$ cat src/rtl/psk_deframer.sv
// BPSK/QPSK hard-decision deframer: hunts for a (possibly inverted) sync word,
// packs the following payload MSB-first into bytes and streams them through a small FIFO.
module psk_deframer #(
  parameter logic [31:0] SYNC_WORD     = 32'h1ACFFC1D,
  parameter int          SYNC_TOL      = 2,
  parameter int          PAYLOAD_BYTES = 64,
  parameter int          FIFO_DEPTH    = 4
) (
  input  logic        clk,
  input  logic        rst,
  input  logic        mode_qpsk,
  input  logic        BPSK,
  input  logic [1:0]  QPSK,
  input  logic        vld,
  output logic [7:0]  m_tdata,
  output logic        m_tvalid,
  input  logic        m_tready,
  output logic        m_tlast,
  output logic        locked,
  output logic        inverted,
  output logic        overflow,
  output logic [15:0] frame_cnt
);

  localparam int          AW        = $clog2(FIFO_DEPTH);
  localparam logic [15:0] LAST_BYTE = 16'(PAYLOAD_BYTES - 1);
  localparam logic [5:0]  TOL       = 6'(SYNC_TOL);
  localparam logic [AW:0] FULL_CNT  = (AW+1)'(FIFO_DEPTH);

  typedef enum logic {SEARCH, PAYLOAD} state_t;

  state_t        state_q, state_d;
  logic [31:0]   sr_q, sr_d;
  logic          inv_q, inv_d;
  logic          qm_q, qm_d;
  logic [7:0]    pk_q, pk_d;
  logic [2:0]    bc_q, bc_d;
  logic [15:0]   byc_q, byc_d;
  logic [15:0]   fc_q, fc_d;
  logic          push_q, push_d;
  logic [8:0]    pdata_q, pdata_d;
  logic [8:0]    mem_q [FIFO_DEPTH];
  logic [8:0]    mem_d [FIFO_DEPTH];
  logic [AW-1:0] rd_q, rd_d, wr_q, wr_d;
  logic [AW:0]   cnt_q, cnt_d;
  logic          ovf_q, ovf_d;

  logic eff_mode, bit_in, done, pop, full, wr_en;

  function automatic logic [5:0] popcount32(input logic [31:0] x);
    logic [5:0] n;
    n = '0;
    for (int i = 0; i < 32; i++) n = n + 6'(x[i]);
    return n;
  endfunction

  // Up to two bits per cycle are walked in arrival order so that a sync hit on
  // the first QPSK bit hands the second bit straight to the payload packer.
  always_comb begin
    state_d  = state_q;
    sr_d     = sr_q;
    inv_d    = inv_q;
    qm_d     = qm_q;
    pk_d     = pk_q;
    bc_d     = bc_q;
    byc_d    = byc_q;
    fc_d     = fc_q;
    push_d   = 1'b0;
    pdata_d  = pdata_q;
    done     = 1'b0;
    bit_in   = 1'b0;
    eff_mode = (state_q == SEARCH) ? mode_qpsk : qm_q;
    for (int k = 0; k < 2; k++) begin
      if (vld && !done && (k == 0 || eff_mode)) begin
        bit_in = (k == 0) ? (eff_mode ? QPSK[1] : BPSK) : QPSK[0];
        if (state_d == SEARCH) begin
          sr_d = {sr_d[30:0], bit_in};
          if (popcount32(sr_d ^ SYNC_WORD) <= TOL) begin
            state_d = PAYLOAD;
            inv_d   = 1'b0;
            qm_d    = eff_mode;
            bc_d    = '0;
            byc_d   = '0;
          end else if (popcount32(sr_d ^ ~SYNC_WORD) <= TOL) begin
            state_d = PAYLOAD;
            inv_d   = 1'b1;
            qm_d    = eff_mode;
            bc_d    = '0;
            byc_d   = '0;
          end
        end else begin
          pk_d = {pk_d[6:0], bit_in ^ inv_d};
          if (bc_d == 3'd7) begin
            push_d  = 1'b1;
            pdata_d = {byc_d == LAST_BYTE, pk_d};
            if (byc_d == LAST_BYTE) begin
              state_d = SEARCH;
              sr_d    = '0;
              fc_d    = fc_d + 16'd1;
              byc_d   = '0;
              done    = 1'b1;
            end else begin
              byc_d = byc_d + 16'd1;
            end
          end
          bc_d = bc_d + 3'd1;
        end
      end
    end
  end

  // Output FIFO: a push into a full FIFO is dropped unless a pop frees a slot the same cycle.
  always_comb begin
    pop   = m_tvalid & m_tready;
    full  = (cnt_q == FULL_CNT);
    wr_en = push_q & (~full | pop);
    mem_d = mem_q;
    if (wr_en) mem_d[wr_q] = pdata_q;
    wr_d  = wr_q + AW'(wr_en);
    rd_d  = rd_q + AW'(pop);
    cnt_d = cnt_q + (AW+1)'(wr_en) - (AW+1)'(pop);
    ovf_d = ovf_q | (push_q & full & ~pop);
  end

  always_ff @(posedge clk or negedge rst) begin
    if (!rst) begin
      state_q <= SEARCH;
      sr_q    <= '0;
      inv_q   <= 1'b0;
      qm_q    <= 1'b0;
      pk_q    <= '0;
      bc_q    <= '0;
      byc_q   <= '0;
      fc_q    <= '0;
      push_q  <= 1'b0;
      pdata_q <= '0;
      for (int i = 0; i < FIFO_DEPTH; i++) mem_q[i] <= '0;
      rd_q    <= '0;
      wr_q    <= '0;
      cnt_q   <= '0;
      ovf_q   <= 1'b0;
    end else begin
      state_q <= state_d;
      sr_q    <= sr_d;
      inv_q   <= inv_d;
      qm_q    <= qm_d;
      pk_q    <= pk_d;
      bc_q    <= bc_d;
      byc_q   <= byc_d;
      fc_q    <= fc_d;
      push_q  <= push_d;
      pdata_q <= pdata_d;
      mem_q   <= mem_d;
      rd_q    <= rd_d;
      wr_q    <= wr_d;
      cnt_q   <= cnt_d;
      ovf_q   <= ovf_d;
    end
  end

  assign m_tvalid  = (cnt_q != '0);
  assign m_tdata   = mem_q[rd_q][7:0];
  assign m_tlast   = mem_q[rd_q][8];
  assign locked    = (state_q == PAYLOAD);
  assign inverted  = inv_q;
  assign overflow  = ovf_q;
  assign frame_cnt = fc_q;

endmodule
$ cat config.mk
export PLATFORM = asap7
export DESIGN_NAME = psk_deframer
export DESIGN_NICKNAME = d
export VERILOG_FILES = /design/src/rtl/psk_deframer.sv
export SDC_FILE = /design/constraint.sdc
export NUM_CORES = 1
export LEC_CHECK = 0
export BUFFER_PORTS_ARGS = -buffer_cell BUFx3_ASAP7_75t_R
export CORE_ASPECT_RATIO = 0.75
export CORE_MARGIN = 1
export CORE_UTILIZATION = 55
export CORNER = BC
export DETAILED_ROUTE_END_ITERATION = 10
export GPL_TIMING_DRIVEN = 0
export PLACE_DENSITY_LB_ADDON = 0.15
export REMOVE_ABC_BUFFERS = 1
export SLEW_MARGIN = 20
export SYNTH_ARGS = -nofsm -noshare
export SYNTH_HDL_FRONTEND = slang
export SYNTH_SLANG_ARGS = --single-unit
$ cat constraint.sdc
# times in ps, capacitances in fF
create_clock -name clk -period 690 [get_ports clk]
set_input_delay 34.5 -clock clk [delete_from_list [all_inputs] [get_ports clk]]
set_output_delay 34.5 -clock clk [all_outputs]
set_load 10 [all_outputs]
== After elaboration in Yosys (flattened, before gate mapping) ==
Cells that the tools add are included.

* Magnitude comparators: 7
* Equal/unequal tests: 5
* Bitwise logic cells: 16
* $mul: 0
* Mux-type cells: 92
* Reduce and logical (&&, ||, !) cells: 5
* Add/sub/neg operators: 134
* Divide/modulo/power cells: 0
* Shift operators: 0

{| class="wikitable"
|+ Operators with widths
! kind !! count
|-
| $add 6x1->6 || 104
|-
| $mux 16 || 20
|-
| $mux 32 || 8
|-
| $mux 9 || 9
|-
| $add 16x1->16 const B || 4
|-
| $mux 1 || 40
|-
| $not 19->19 || 2
|-
| $bwmux 36 || 1
|-
| $eq 16x6->1 const B || 2
|-
| $mux 8 || 4
|-
| $not 13->13 || 2
|-
| $add 5x1->6 || 4
|-
| $le 6x2->1 const B || 4
|-
| $mux 3 || 8
|-
| $add 4x1->5 || 4
|-
| $bmux 9 s2 || 1
|-
| $demux 9 s2 || 1
|-
| $add 3x1->4 || 4
|-
| $add 2x1->3 || 4
|-
| $eq 3x3->1 const B || 3
|-
| $add 1x1->2 || 4
|-
| $add 3x1->3 const B || 2
|-
| $ge 3x3->1 const B || 2
|-
| $not 2->3 || 2
|-
| 11 further kinds || 20
|}

* Output and inout port bits: 29
* Input bits: 8
* ROM bits: 0
* Bits in latches: 0
* Bits in writable memories: 0
* Register bits: 132
* Memories kept: 0

== Longest topological paths before layout ==
Gate-level depths: netlist (run 1).

* Depth after elaboration: 43
* Mapped depth: 28

== Worst setup path before layout (run 1) ==
Ideal clock, no wire load.

* Kind: register to register
* Start: reg bc_q[0]
* End: reg byc_q[12]
* Stages on the path, launching flop included: 28
* Arrival: 781.3 ps
* Library setup time: 5.7 ps
* Period minus slack after synthesis: 787.0 ps
* Slack: -97.0 ps
* Data required time: 684.3 ps
* Buffers on the path: 4
* Cell sequence: DFFASRHQNx1 -> BUFx6f -> OR3x2 -> OR3x1 -> BUFx2 -> NOR3x1 -> BUFx2 -> OR3x1 -> OAI21x1 -> FAx1 -> FAx1 -> INVx1 -> FAx1 -> INVx1 -> FAx1 -> INVx1 -> FAx1 -> XOR2x2 -> NOR2x1 -> OA21x2 -> AOI22x1 -> OR3x1 -> OR4x1 -> AOI21x1 -> NOR2x1 -> BUFx2 -> AND2x2 -> OR3x1

* Cells in the longest elaborated chain, start to end: 41

{| class="wikitable"
|+ Ends and longest elaborated chain
! what !! RTL line !! source
|-
| start, declared || 37 || <nowiki>logic [2:0] bc_q, bc_d;</nowiki>
|-
| start signal, assigned || 132 || <nowiki>bc_q <= '0;</nowiki>
|-
| start signal, assigned || 148 || <nowiki>bc_q <= bc_d;</nowiki>
|-
| $eq 3x3->1 || 93 || <nowiki>if (bc_d == 3'd7) begin</nowiki>
|-
| $mux 32 || 93 ||
|-
| $mux 32 || 76 || <nowiki>if (state_d == SEARCH) begin</nowiki>
|-
| $mux 32 || 74 || <nowiki>if (vld && !done && (k == 0 || eff_mode)) begin</nowiki>
|-
| $not 13->13 (no line) || n/a ||
|-
| $add 1x1->2 || 53 || <nowiki>for (int i = 0; i < 32; i++) n = n + 6'(x[i]);</nowiki>
|-
| $add 2x1->3 || 53 ||
|-
| $add 3x1->4 || 53 ||
|-
| $add 4x1->5 || 53 ||
|-
| $add 5x1->6 || 53 ||
|-
| $add 6x1->6 (26 in a row) || 53 ||
|-
| $le 6x2->1 || 84 || <nowiki>end else if (popcount32(sr_d ^ ~SYNC_WORD) <= TOL) begin</nowiki>
|-
| $mux 16 || 84 ||
|-
| $mux 16 || 78 || <nowiki>if (popcount32(sr_d ^ SYNC_WORD) <= TOL) begin</nowiki>
|-
| $mux 16 || 76 ||
|-
| $mux 16 * || 74 ||
|-
| via byc_d[12] || 38 || <nowiki>logic [15:0] byc_q, byc_d;</nowiki>
|-
| end signal, assigned || 149 || <nowiki>byc_q <= byc_d;</nowiki>
|-
| end, declared || 38 ||
|}

Mark *: on every way through the listed nets, which the timed path passes. The rest lies on a longest branch.
A chain may end at the register's enable or synchronous reset.

== Final worst setup path (run 1) ==
* Start: reg byc_q[8]
* End: reg byc_q[5]

* Cells in the longest elaborated chain, start to end: 42

{| class="wikitable"
|+ Ends and longest elaborated chain
! what !! RTL line !! source
|-
| $eq 16x6->1 || 96 || <nowiki>if (byc_d == LAST_BYTE) begin</nowiki>
|-
| $mux 32 || 96 ||
|-
| $mux 32 || 93 ||
|-
| $mux 32 || 76 ||
|-
| $mux 32 || 74 ||
|-
| $not 13->13 (no line) || n/a ||
|-
| $add 1x1->2 || 53 ||
|-
| $add 2x1->3 || 53 ||
|-
| [... 2 more ...] || n/a ||
|-
| $add 5x1->6 || 53 ||
|-
| $add 6x1->6 (26 in a row) || 53 ||
|-
| $le 6x2->1 || 84 ||
|-
| $mux 16 || 84 ||
|-
| $mux 16 || 78 ||
|-
| $mux 16 || 76 ||
|-
| $mux 16 * || 74 ||
|-
| via byc_d[5] || 38 ||
|}

Marks and branches as above.

==> results of run 1 <==
## flip-flops by register name, summed over array words and instances (netlist names), 2 cells and up
name and count:
bc_q 3, byc_q 16, cnt_q 3, frame_cnt 16, mem_q 36, pdata_q 9, pk_q 7, rd_q 2
sr_q 31, wr_q 2
## timing repair
item,in CTS,in global routing
endpoints found under the setup margin,83,65
pin swaps,30,37
hold buffers,3,4
cloned,4,1
endpoints found under the hold margin,4,25
resized for setup,12,6
setup buffers,40,45
## critical path, stage by stage, from the launching register on
cell and delay, ps:
DFFASRHQNx1 52, AND4x1 26, NAND3x2 27, NOR3x2 21
BUFx3 23, OR3x1 24, OAI21x1 11, INVx2 10
FAx1 55, FAx1 63, FAx1 47, INVx1 17
FAx1 42, INVx1 14, FAx1 37, INVx1 14
FAx1 41, OA21x2 21, AOI22x1 8, OR3x1 25
OR4x1 27, AOI21x1 20, NOR2x2 21, AO21x1 23
AO32x1 22
## Yosys cell counts (2+ instances only)
library cell / number
NAND2x1: 74
AOI21x1: 27
AND3x1: 36
MAJx2: 6
BUFx6f: 6
AO221x1: 9
OA21x2: 48
OA31x2: 4
DFFASRHQNx1: 130
AO22x1: 6
OR3x1: 71
OA33x2: 2
BUFx2: 54
OA22x2: 14
AO21x1: 61
OR2x2: 21
AND5x1: 6
OR4x1: 34
XOR2x2: 10
OAI22x1: 5
AO32x1: 8
INVx1: 167
NOR3x1: 3
AND2x2: 36
AOI22x1: 4
OAI21x1: 46
FAx1: 59
NOR2x1: 26
AO31x2: 2
AOI221x1: 2
AND4x1: 12
OR5x1: 9
OA211x2: 20
XNOR2x2: 46
OA222x2: 5
AO22x2: 30
## stage by stage
step | cell area (µm²) | std cells | utilization, % | hold slack (ps) | setup slack [ps]
2_1_floorplan | 150 | 1175 | - | 17.6 | -138
3_3_place_gp | 156 | 1315 | 58.6 | 37.0 | -239
3_5_place_dp | 156 | 1315 | 58.6 | 37.2 | -242
4_1_cts | 166 | 1394 | 62.5 | 1.09 | -6.58
5_1_grt | 172 | 1446 | 64.6 | 6.13 | -35.4
6_report | 172 | 1446 | 64.6 | 8.48 | -17.4
## final timing paths
path | from | depth (start not counted) | endpoint
max | byc_q[8]$_DFF_PN0_ | 24 | byc_q[5]$_DFF_PN0_
min | rst | 4 | sr_q[30]$_DFF_PN0_
max reg2reg | byc_q[8]$_DFF_PN0_ | 24 | byc_q[5]$_DFF_PN0_
min reg2reg | pk_q[6]$_DFF_PN0_ | 1 | pdata_q[7]$_DFF_PN0_
max in group asynchronous | rst | 5 | overflow$_DFF_PN0_
min in group clk | m_tready | 4 | rd_q[0]$_DFF_PN0_
## per-layer routing
layer	global-route usage (%)	vias to the layer above	wire [µm]
M6	0	0	0
M1	-	4006	-
M3	21.5	939	1540
M2	30.3	6374	1220
M5	2.21	0	50
M4	3.56	60	468
M7	0	-	0
## area by class of cell
class / count / share of cell area, %
clock inverters: 9 / 0.602
flip-flops and latches: 130 / 28.7
multi-input cells: 753 / 51.7
clock buffers: 23 / 2.52
well taps: 104 / 1.76
inverters: 167 / 4.28
tie cells: 130 / 3.31
repair buffers: 130 / 7.14
## kinds of logic (layout without fill, tap and decap cells)
logic type	count (synthesis)	in the layout	share of synthesized area (%)
AND/OR/NAND/NOR	331	334	20.4
AO/OA/AOI/OAI	296	298	23.7
buffers and inverters	229	329	8.26
flip-flops	130	130	33.0
adder cells (fa/ha/maj)	65	65	8.60
XOR/XNOR	56	56	6.02
other	1	130	0.0293
==> reports/qor.log, run 1 <==
INFO  run_status     outcome=complete, but fails checks
INFO  run_status     failing_checks=negative setup slack
INFO  worst_setup_path critPathArrivalTime=765ps
INFO  timing         layout_min_cycle_time=707ps
INFO  grt            first_global_vias=9,798
INFO  final_layout   areaGrowthSynthToFinish=15.2%
INFO  synth          synth-seq-area-share=33.0%
INFO  final_layout   final_net_count=1,396
INFO  placement      hpwlAfterDp=2240µm
INFO  floorplan      rows=52
INFO  route          final_antenna_net_count=0
INFO  grt            maximum_number_of_pins_on_one_net_before_global_route_repair=131
INFO  synth          yosysWarnings=1
INFO  synth          syn-instance-count=1,108
INFO  placement      routabilityCongestion=0.601
INFO  synth          syn_avg_cell_area=0.135µm²
INFO  clock_tree     worst_skew_pair.late_latency=65ps
INFO  timing         maxClockFrequency=1410MHz
INFO  synth          synth_top_cell_area_share=33.0%
INFO  clock_tree     path_clk_slew=14ps
INFO  floorplan      design.portCount=37
INFO  synth          syn_area=149µm²
INFO  final_layout   layout.filler_cells=1,370
INFO  synth          flip_flop_cell_with_the_highest_count_after_synthesis=DFFASRHQNx1
INFO  timing         final_hold_viol_count=0
INFO  timing         final.setup.tns=-182ps
INFO  clock_tree     cts_root_buf=BUFx4
INFO  job            maxcap_violations=0
INFO  final_layout   multiInputGateArea=88.9µm²
INFO  timing         postLayoutSetupSlackWorst=-17.4ps
INFO  clock_tree     ctsLongestPathBuffers=2
INFO  route          drt-wirelength-per-cell=2.27µm
INFO  final_layout   drive_above_1_share=31.7%
INFO  clock_tree     tritoncts.num_buffers=17
INFO  clock_tree     cts_sinks=130
INFO  route          drt_first_iter_violations=350
INFO  timing         rsz_0062_raised_after_global_routing=yes
INFO  timing         maxSlewHeadroom=26.0%
INFO  timing         period_share=103%
INFO  synth          synth.lib_cells_used.distinct=45
INFO  final_layout   seq_area=49.3µm²
INFO  grt            grt_pass1_wl=5090µm
INFO  synth          synthArstFlopShare=100%
INFO  route          remaining_drc_errors=0
INFO  worst_setup_path worst_ep_required_time=747ps
INFO  worst_setup_path critical_path_peak_fanout=6
INFO  floorplan      die_width=21.0µm
INFO  floorplan      design.core.area=266µm²
INFO  final_layout   layout.cells.most_common=INVx1
INFO  timing         timing.clock.skew=6.08ps
INFO  worst_hold_path timing.hold.worst.class=input pin to async pin
INFO  synth          netlist_top_cells_area=DFFASRHQNx1 (33%), FAx1 (8.1%), XNOR2x2 (4.9%), INVx1 (4.9%), NAND2x1 (4.3%)
INFO  floorplan      die_ar=342µm²
INFO  final_layout   diodes=0
INFO  worst_setup_path flop_to_flop_setup_slack=-17ps
INFO  clock_tree     tritoncts=built
INFO  route          route.detailed.vias_per_inst=7.87
INFO  timing         setup_viol=18
INFO  grt            overflow=0
INFO  grt            tot_gr_track_use=11.6%
INFO  synth          synth.largest_area_cell=DFFASRHQNx1
INFO  placement      port_buffers=36
INFO  clock_tree     htreeDepth=4
INFO  route          route.final.wire_length=3280µm
INFO  worst_setup_path crit_path_start_kind=flop
INFO  route          detail_route.first_pass.iterations=4
INFO  worst_setup_path setup.worst_path.end_class=flop
INFO  timing         maxSlewViolCount=0
INFO  worst_setup_path timing.setup.critical_path_class=flop to flop
INFO  final_layout   most-common-layout-cells=INVx1 (164), DFFASRHQNx1 (130), TIEHIx1 (130)
INFO  floorplan      die_y=16.3µm
INFO  synth          synth_seq_cells=130
INFO  timing         timing_worst_slew_pin_value=237ps
INFO  floorplan      initial_utilization=56.0%
INFO  route          vias=11,400
Power of run 1 is left out: the tool's default activity adds up to more than one toggle a clock period on the data nets, which glitch-free logic cannot reach.
==> inputs of run 2 (changes only) <==
- SKIP_CTS_REPAIR_TIMING: not set -> 1
==> run 2 against run 1 <==
Effect of this change: the run still ends with negative setup slack unresolved; design area down 0.89%; clock skew down 1.3 ps; global-route usage decreased by 0.53 points; worst hold slack got worse by 5.9 ps; via count fell by 0.92%; count of clock-buffer cells in the layout stayed put; first-iteration DRC count shrank 7.1%; final cell count is 1.1% lower; worst setup slack worse by 21 ps.
==> reports/qor.log, run 2 (synthesis gave the netlist of run 1 again) <==
INFO  placement      hpwlAfterDp=2240µm [unchanged]
INFO  worst_setup_path setup.worst_path.end_class=flop
INFO  route          route.final.wire_length=3250µm [-0.85%]
INFO  timing         rsz_0062_raised_after_global_routing=yes
INFO  worst_setup_path critical_path.most_common_cell=FAx1
INFO  clock_tree     cts_root_buf=BUFx4
INFO  final_layout   final_cells=1,430 [-1.1%]
INFO  clock_tree     cts_sinks=130 [unchanged]
INFO  route          route.detailed.vias_per_inst=7.88 [+0.19%]
INFO  grt            grt_pass1_wl=4880µm [-4.1%]
INFO  route          detail_route.first_pass.iterations=4 [unchanged]
INFO  final_layout   top_regs=mem_q (36), sr_q (31)
INFO  worst_setup_path timing.setup.critical_path_class=flop to flop
INFO  clock_tree     htreeDepth=4 [unchanged]
INFO  grt            first_global_vias=9,478 [-3.3%]
INFO  worst_setup_path worst_path_largest_cell_delay=68ps [+4 ps]
INFO  final_layout   areaGrowthSynthToFinish=14.2%
INFO  timing         timing.clock.skew=4.77ps [-1.31 ps]
INFO  clock_tree     ctsLongestPathBuffers=2 [unchanged]
INFO  final_layout   most-common-layout-cells=INVx1 (165), DFFASRHQNx1 (130), TIEHIx1 (130)
INFO  floorplan      initial_utilization=56.0% [unchanged]
INFO  worst_setup_path critPathArrivalTime=786ps [+21 ps]
INFO  placement      routabilityCongestion=0.601 [unchanged]
INFO  job            maxcap_violations=0 [unchanged]
INFO  floorplan      die_ar=342µm² [unchanged]
INFO  timing         maxClockFrequency=1370MHz [-2.8%]
INFO  route          final_antenna_net_count=0 [unchanged]
INFO  final_layout   multiInputGateArea=88.4µm² [-0.48%]
INFO  floorplan      design.core.area=266µm² [unchanged]
INFO  grt            tot_gr_track_use=11.1% [-0.53 points]
INFO  route          vias=11,300 [-0.92%]
INFO  run_status     failing_checks=negative setup slack
INFO  timing         setup_viol=18 [unchanged]
INFO  worst_setup_path flop_to_flop_setup_slack=-38ps [-21 ps]
INFO  placement      dpl.cell_count=1,315 [unchanged]
INFO  timing         layout_min_cycle_time=728ps [+20.7 ps]
INFO  floorplan      die_width=21.0µm [unchanged]
INFO  timing         final_hold_viol_count=0 [unchanged]
INFO  final_layout   layout.cells.most_common=INVx1
INFO  clock_tree     tritoncts=built
INFO  clock_tree     path_clk_slew=11ps [-3 ps]
INFO  worst_setup_path cell_with_the_largest_stage_delay_on_the_worst_path=FAx1
INFO  floorplan      design.portCount=37 [unchanged]
INFO  timing         period_share=106% [+3.0 points]
INFO  final_layout   seq_area=49.3µm² [unchanged]
INFO  worst_setup_path critical_path_peak_fanout=7 [+1]
INFO  grt            maximum_number_of_pins_on_one_net_before_global_route_repair=131 [unchanged]
INFO  final_layout   layout.filler_cells=1,386 [+1.2%]
INFO  route          drt-wirelength-per-cell=2.27µm [+0.26%]
INFO  final_layout   final_net_count=1,380 [-1.1%]
INFO  timing         maxSlewViolCount=0 [unchanged]
INFO  clock_tree     tritoncts.num_buffers=17 [unchanged]
INFO  worst_hold_path timing.hold.worst.class=input pin to flop
INFO  placement      dpl_ws=-242ps [unchanged]
INFO  floorplan      rows=52 [unchanged]
INFO  route          remaining_drc_errors=0 [unchanged]
INFO  final_layout   drive_above_1_share=30.8% [-0.90 points]
INFO  timing         postLayoutSetupSlackWorst=-38.1ps [-20.7 ps]
INFO  timing         maxSlewHeadroom=26.5% [+0.49 points]
INFO  final_layout   largest_register_ff_count=36 [unchanged]
INFO  worst_setup_path crit_path_start_kind=flop
INFO  run_status     outcome=complete, but fails checks
INFO  timing         timing_worst_slew_pin_value=235ps [-1.58 ps]
INFO  clock_tree     worst_skew_pair.late_latency=64ps [about the same]
INFO  worst_setup_path worst_ep_required_time=748ps [about the same]
INFO  final_layout   top_register=mem_q
INFO  route          drt_first_iter_violations=325 [-7.1%]
INFO  placement      port_buffers=36 [unchanged]
INFO  floorplan      die_y=16.3µm [unchanged]
INFO  final_layout   diodes=0 [unchanged]
INFO  grt            overflow=0 [unchanged]
[run 2: cell type report]
type | count | area share, %
multi-input combinational | 751 | 51.9
sequential | 130 | 28.9
timing repair buffer | 116 | 6.57
inverter | 167 | 4.31
tie | 130 | 3.34
clock buffer | 23 | 2.54
tap | 104 | 1.78
clock inverter | 9 | 0.608
[run 2: final timing paths]
check,startpoint,to,depth (start not counted)
max in group asynchronous,rst,overflow$_DFF_PN0_,5
hold reg to reg,pk_q[6]$_DFF_PN0_,pdata_q[7]$_DFF_PN0_,1
hold / removal,QPSK[0],sr_q[0]$_DFF_PN0_,3
setup / recovery,bc_q[1]$_DFF_PN0_,byc_q[0]$_DFF_PN0_,26
min in group asynchronous,rst,byc_q[9]$_DFF_PN0_,4
setup reg to reg,bc_q[1]$_DFF_PN0_,byc_q[0]$_DFF_PN0_,26
[run 2: critical path, delay by kind of cell (launching register included)]
kind	cells	cell delay [ps]
and+or+nand+nor	8	188
adders and majority gates	5	229
AOI/OAI and AO/OA	6	97
DFF	1	55
xor gates and xnor gates	1	22
buffers and inverters	6	124
[run 2: layer usage]
metal  wire length (µm)  track usage, %
M2                 1230            29.5
M3                 1520            20.2
M4                  454            3.33
M5                   51            1.91
M6                    0               0
M7                    0               0
[run 2: through the flow]
stage	TNS, ps	util, %	hold slack (ps)	instance area (µm²)
5_1_grt	-837	64.0	0.714	170
3_3_place_gp	-7847	58.6	37.0	156
4_1_cts	-8234	60.6	-11.3	161
2_1_floorplan	-2499	-	17.6	150
3_5_place_dp	-7964	58.6	37.2	156
6_report	-481	64.0	2.60	170
Power of run 2 is left out for the same reason.
==> inputs of run 3 (changes only) <==
- CORE_ASPECT_RATIO: 0.75 -> 0.9
==> run 3 against run 2 <==
Effect of this change: the run ends with negative hold slack, negative setup slack unresolved; design area about the same; die area down 0.18%; count of clock-buffer cells in the layout up 1; fmax up 2.0%; core utilization about the same; via count down 1.8%; worst hold slack worse by 4.2 ps; sequential share of layout area about the same; worst setup slack better by 14 ps; critical path depth unchanged.
==> reports/qor.log, run 3 (synthesis gave the netlist of run 1 again) <==
INFO  job            maxcap_violations=0 [unchanged]
INFO  route          m3_wirelength_from_detailed_routing=1600µm [+5.5%]
INFO  route          wl_m2=1170µm [-4.5%]
INFO  clock_tree     path_clk_slew=13ps [+2 ps]
INFO  timing         final_hold_viol_count=1 [+1]
INFO  route          drt_first_iter_violations=324 [-0.31%]
INFO  floorplan      rows=57 [+9.6%]
INFO  timing         timing_worst_slew_pin_value=243ps [+7.65 ps]
INFO  final_layout   drive_above_1_share=31.0% [+0.17 points]
INFO  run_status     outcome=complete, but fails checks
INFO  grt            grt_pass1_wl=4790µm [-1.8%]
INFO  placement      hpwlAfterDp=2160µm [-3.7%]
INFO  final_layout   diodes=0 [unchanged]
INFO  worst_setup_path timing.setup.critical_path_class=flop to flop
INFO  grt            first_global_vias=9,448 [-0.32%]
INFO  floorplan      die_width=19.4µm [-7.9%]
INFO  floorplan      die_ar=341µm² [-0.18%]
INFO  clock_tree     tritoncts.num_buffers=17 [unchanged]
INFO  grt            overflow=0 [unchanged]
INFO  timing         rsz_0062_raised_after_global_routing=yes
INFO  timing         layout_min_cycle_time=714ps [-14.1 ps]
INFO  placement      port_buffers=36 [unchanged]
INFO  timing         fin_hold_ws=-1.56ps [-4.16 ps]
INFO  worst_setup_path reg2regPathDepth=26 [unchanged]
INFO  final_layout   final_net_count=1,378 [-0.14%]
INFO  timing         final.setup.tns=-212ps [+269 ps]
INFO  floorplan      initial_utilization=56.1% [about the same]
INFO  route          drt-wirelength-per-cell=2.20µm [-3.1%]
INFO  route          vias=11,100 [-1.8%]
INFO  final_layout   layout.cells.most_common=INVx1
INFO  floorplan      die_y=17.6µm [+8.4%]
INFO  floorplan      design.portCount=37 [unchanged]
INFO  timing         maxClockFrequency=1400MHz [+2.0%]
INFO  route          route.final.wire_length=3160µm [-2.7%]
INFO  worst_setup_path critical_path_peak_fanout=6 [-1]
INFO  timing         period_share=103% [-2.0 points]
INFO  timing         postLayoutSetupSlackWorst=-23.9ps [+14.1 ps]
INFO  final_layout   areaGrowthSynthToFinish=14.2% [about the same]
INFO  worst_setup_path critPathArrivalTime=772ps [-14 ps]
INFO  final_layout   top_register=mem_q
INFO  route          final_antenna_net_count=0 [unchanged]
INFO  placement      routabilityCongestion=0.600 [about the same]
INFO  route          remaining_drc_errors=0 [unchanged]
INFO  clock_tree     cts_root_buf=BUFx4
INFO  timing         maxSlewHeadroom=24.1% [-2.4 points]
INFO  timing         timing.clock.skew=4.80ps [+0.0238 ps]
INFO  grt            tot_gr_track_use=11.0% [-0.16 points]
INFO  final_layout   top_regs=mem_q (36), sr_q (31)
INFO  worst_setup_path crit_path_start_kind=flop
INFO  clock_tree     worst_skew_pair.late_latency=64ps [about the same]
INFO  clock_tree     tritoncts=built
INFO  final_layout   largest_register_ff_count=36 [unchanged]
INFO  route          detail_route.first_pass.iterations=5 [+1]
INFO  timing         maxSlewViolCount=0 [unchanged]
INFO  floorplan      design.core.area=266µm² [about the same]
INFO  worst_setup_path worst_ep_required_time=748ps [about the same]
INFO  worst_setup_path setup.worst_path.end_class=flop
INFO  clock_tree     ctsLongestPathBuffers=2 [unchanged]
INFO  worst_hold_path timing.hold.worst.class=input pin to async pin
INFO  route          route.m4.wl=349µm [-23%]
INFO  grt            maximum_number_of_pins_on_one_net_before_global_route_repair=131 [unchanged]
INFO  route          route.detailed.vias_per_inst=7.71 [-2.2%]
INFO  timing         setup_viol=17 [-1]
INFO  clock_tree     htreeDepth=4 [unchanged]
INFO  run_status     failing_checks=negative hold slack, negative setup slack
INFO  clock_tree     cts_sinks=130 [unchanged]
INFO  final_layout   most-common-layout-cells=INVx1 (161), DFFASRHQNx1 (130), TIEHIx1 (130)
[run 3: critical path: stages, from the launching register on]
cell	delay [ps]
DFFASRHQNx1	56
OR3x2	36
OR3x2	35
OR2x2	23
NAND2x1	10
AO21x1	19
OAI21x1	12
INVx1	13
FAx1	52
FAx1	26
INVx1	18
FAx1	42
INVx1	19
FAx1	51
INVx1	21
FAx1	36
BUFx3	19
XOR2x2	24
NOR2x2	11
OA21x2	19
AOI22x1	8
OR3x1	26
OR4x1	32
AOI21x1	23
NOR2x2	21
AO21x1	25
AO32x1	23
[run 3: metal layers]
| layer | track usage (%) | share of wire (%) | up-vias |
|---|---|---|---|
| M6 | 0 | 0 | 0 |
| M2 | 27.7 | 37 | 6294 |
| M5 | 1.82 | 1.3 | 0 |
| M1 | - | - | 3963 |
| M4 | 2.36 | 11 | 37 |
| M3 | 21.8 | 51 | 773 |
| M7 | 0 | 0 | - |
[run 3: cell type report]
cell class,instances,area (µm²)
Clock buffer,24,4.51
Clock inverter,6,0.525
Fill cell,1464,95.7
Inverter,167,7.39
Multi-Input combinational cell,752,88.7
Sequential cell,130,49.3
Tap cell,114,3.32
Tie cell,130,5.69
Timing Repair Buffer,113,10.8
[run 3: final timing paths]
| kind | slack (ps) | end | from |
|---|---|---|---|
| setup / recovery | -24 | byc_q[5]$_DFF_PN0_ | bc_q[2]$_DFF_PN0_ |
| hold / removal | -2 | frame_cnt[5]$_DFF_PN0_ | rst |
| setup reg to reg | -24 | byc_q[5]$_DFF_PN0_ | bc_q[2]$_DFF_PN0_ |
| hold reg to reg | 35 | pdata_q[7]$_DFF_PN0_ | pk_q[6]$_DFF_PN0_ |
| max in group asynchronous | 621 | mem_q[29]$_DFFE_PN0P_ | rst |
| min in group clk | 5 | sr_q[0]$_DFF_PN0_ | QPSK[0] |
[run 3: metrics by stage]
stage	setup WS [ps]	cell area, µm²	instances	util, %
6_report	-23.9	170	1436	64.0
5_1_grt	-53.5	170	1436	64.0
4_1_cts	-247	161	1355	60.6
3_5_place_dp	-244	156	1325	58.8
3_3_place_gp	-242	156	1325	58.7
2_1_floorplan	-138	150	1175	-
Power of run 3 is left out for the same reason.
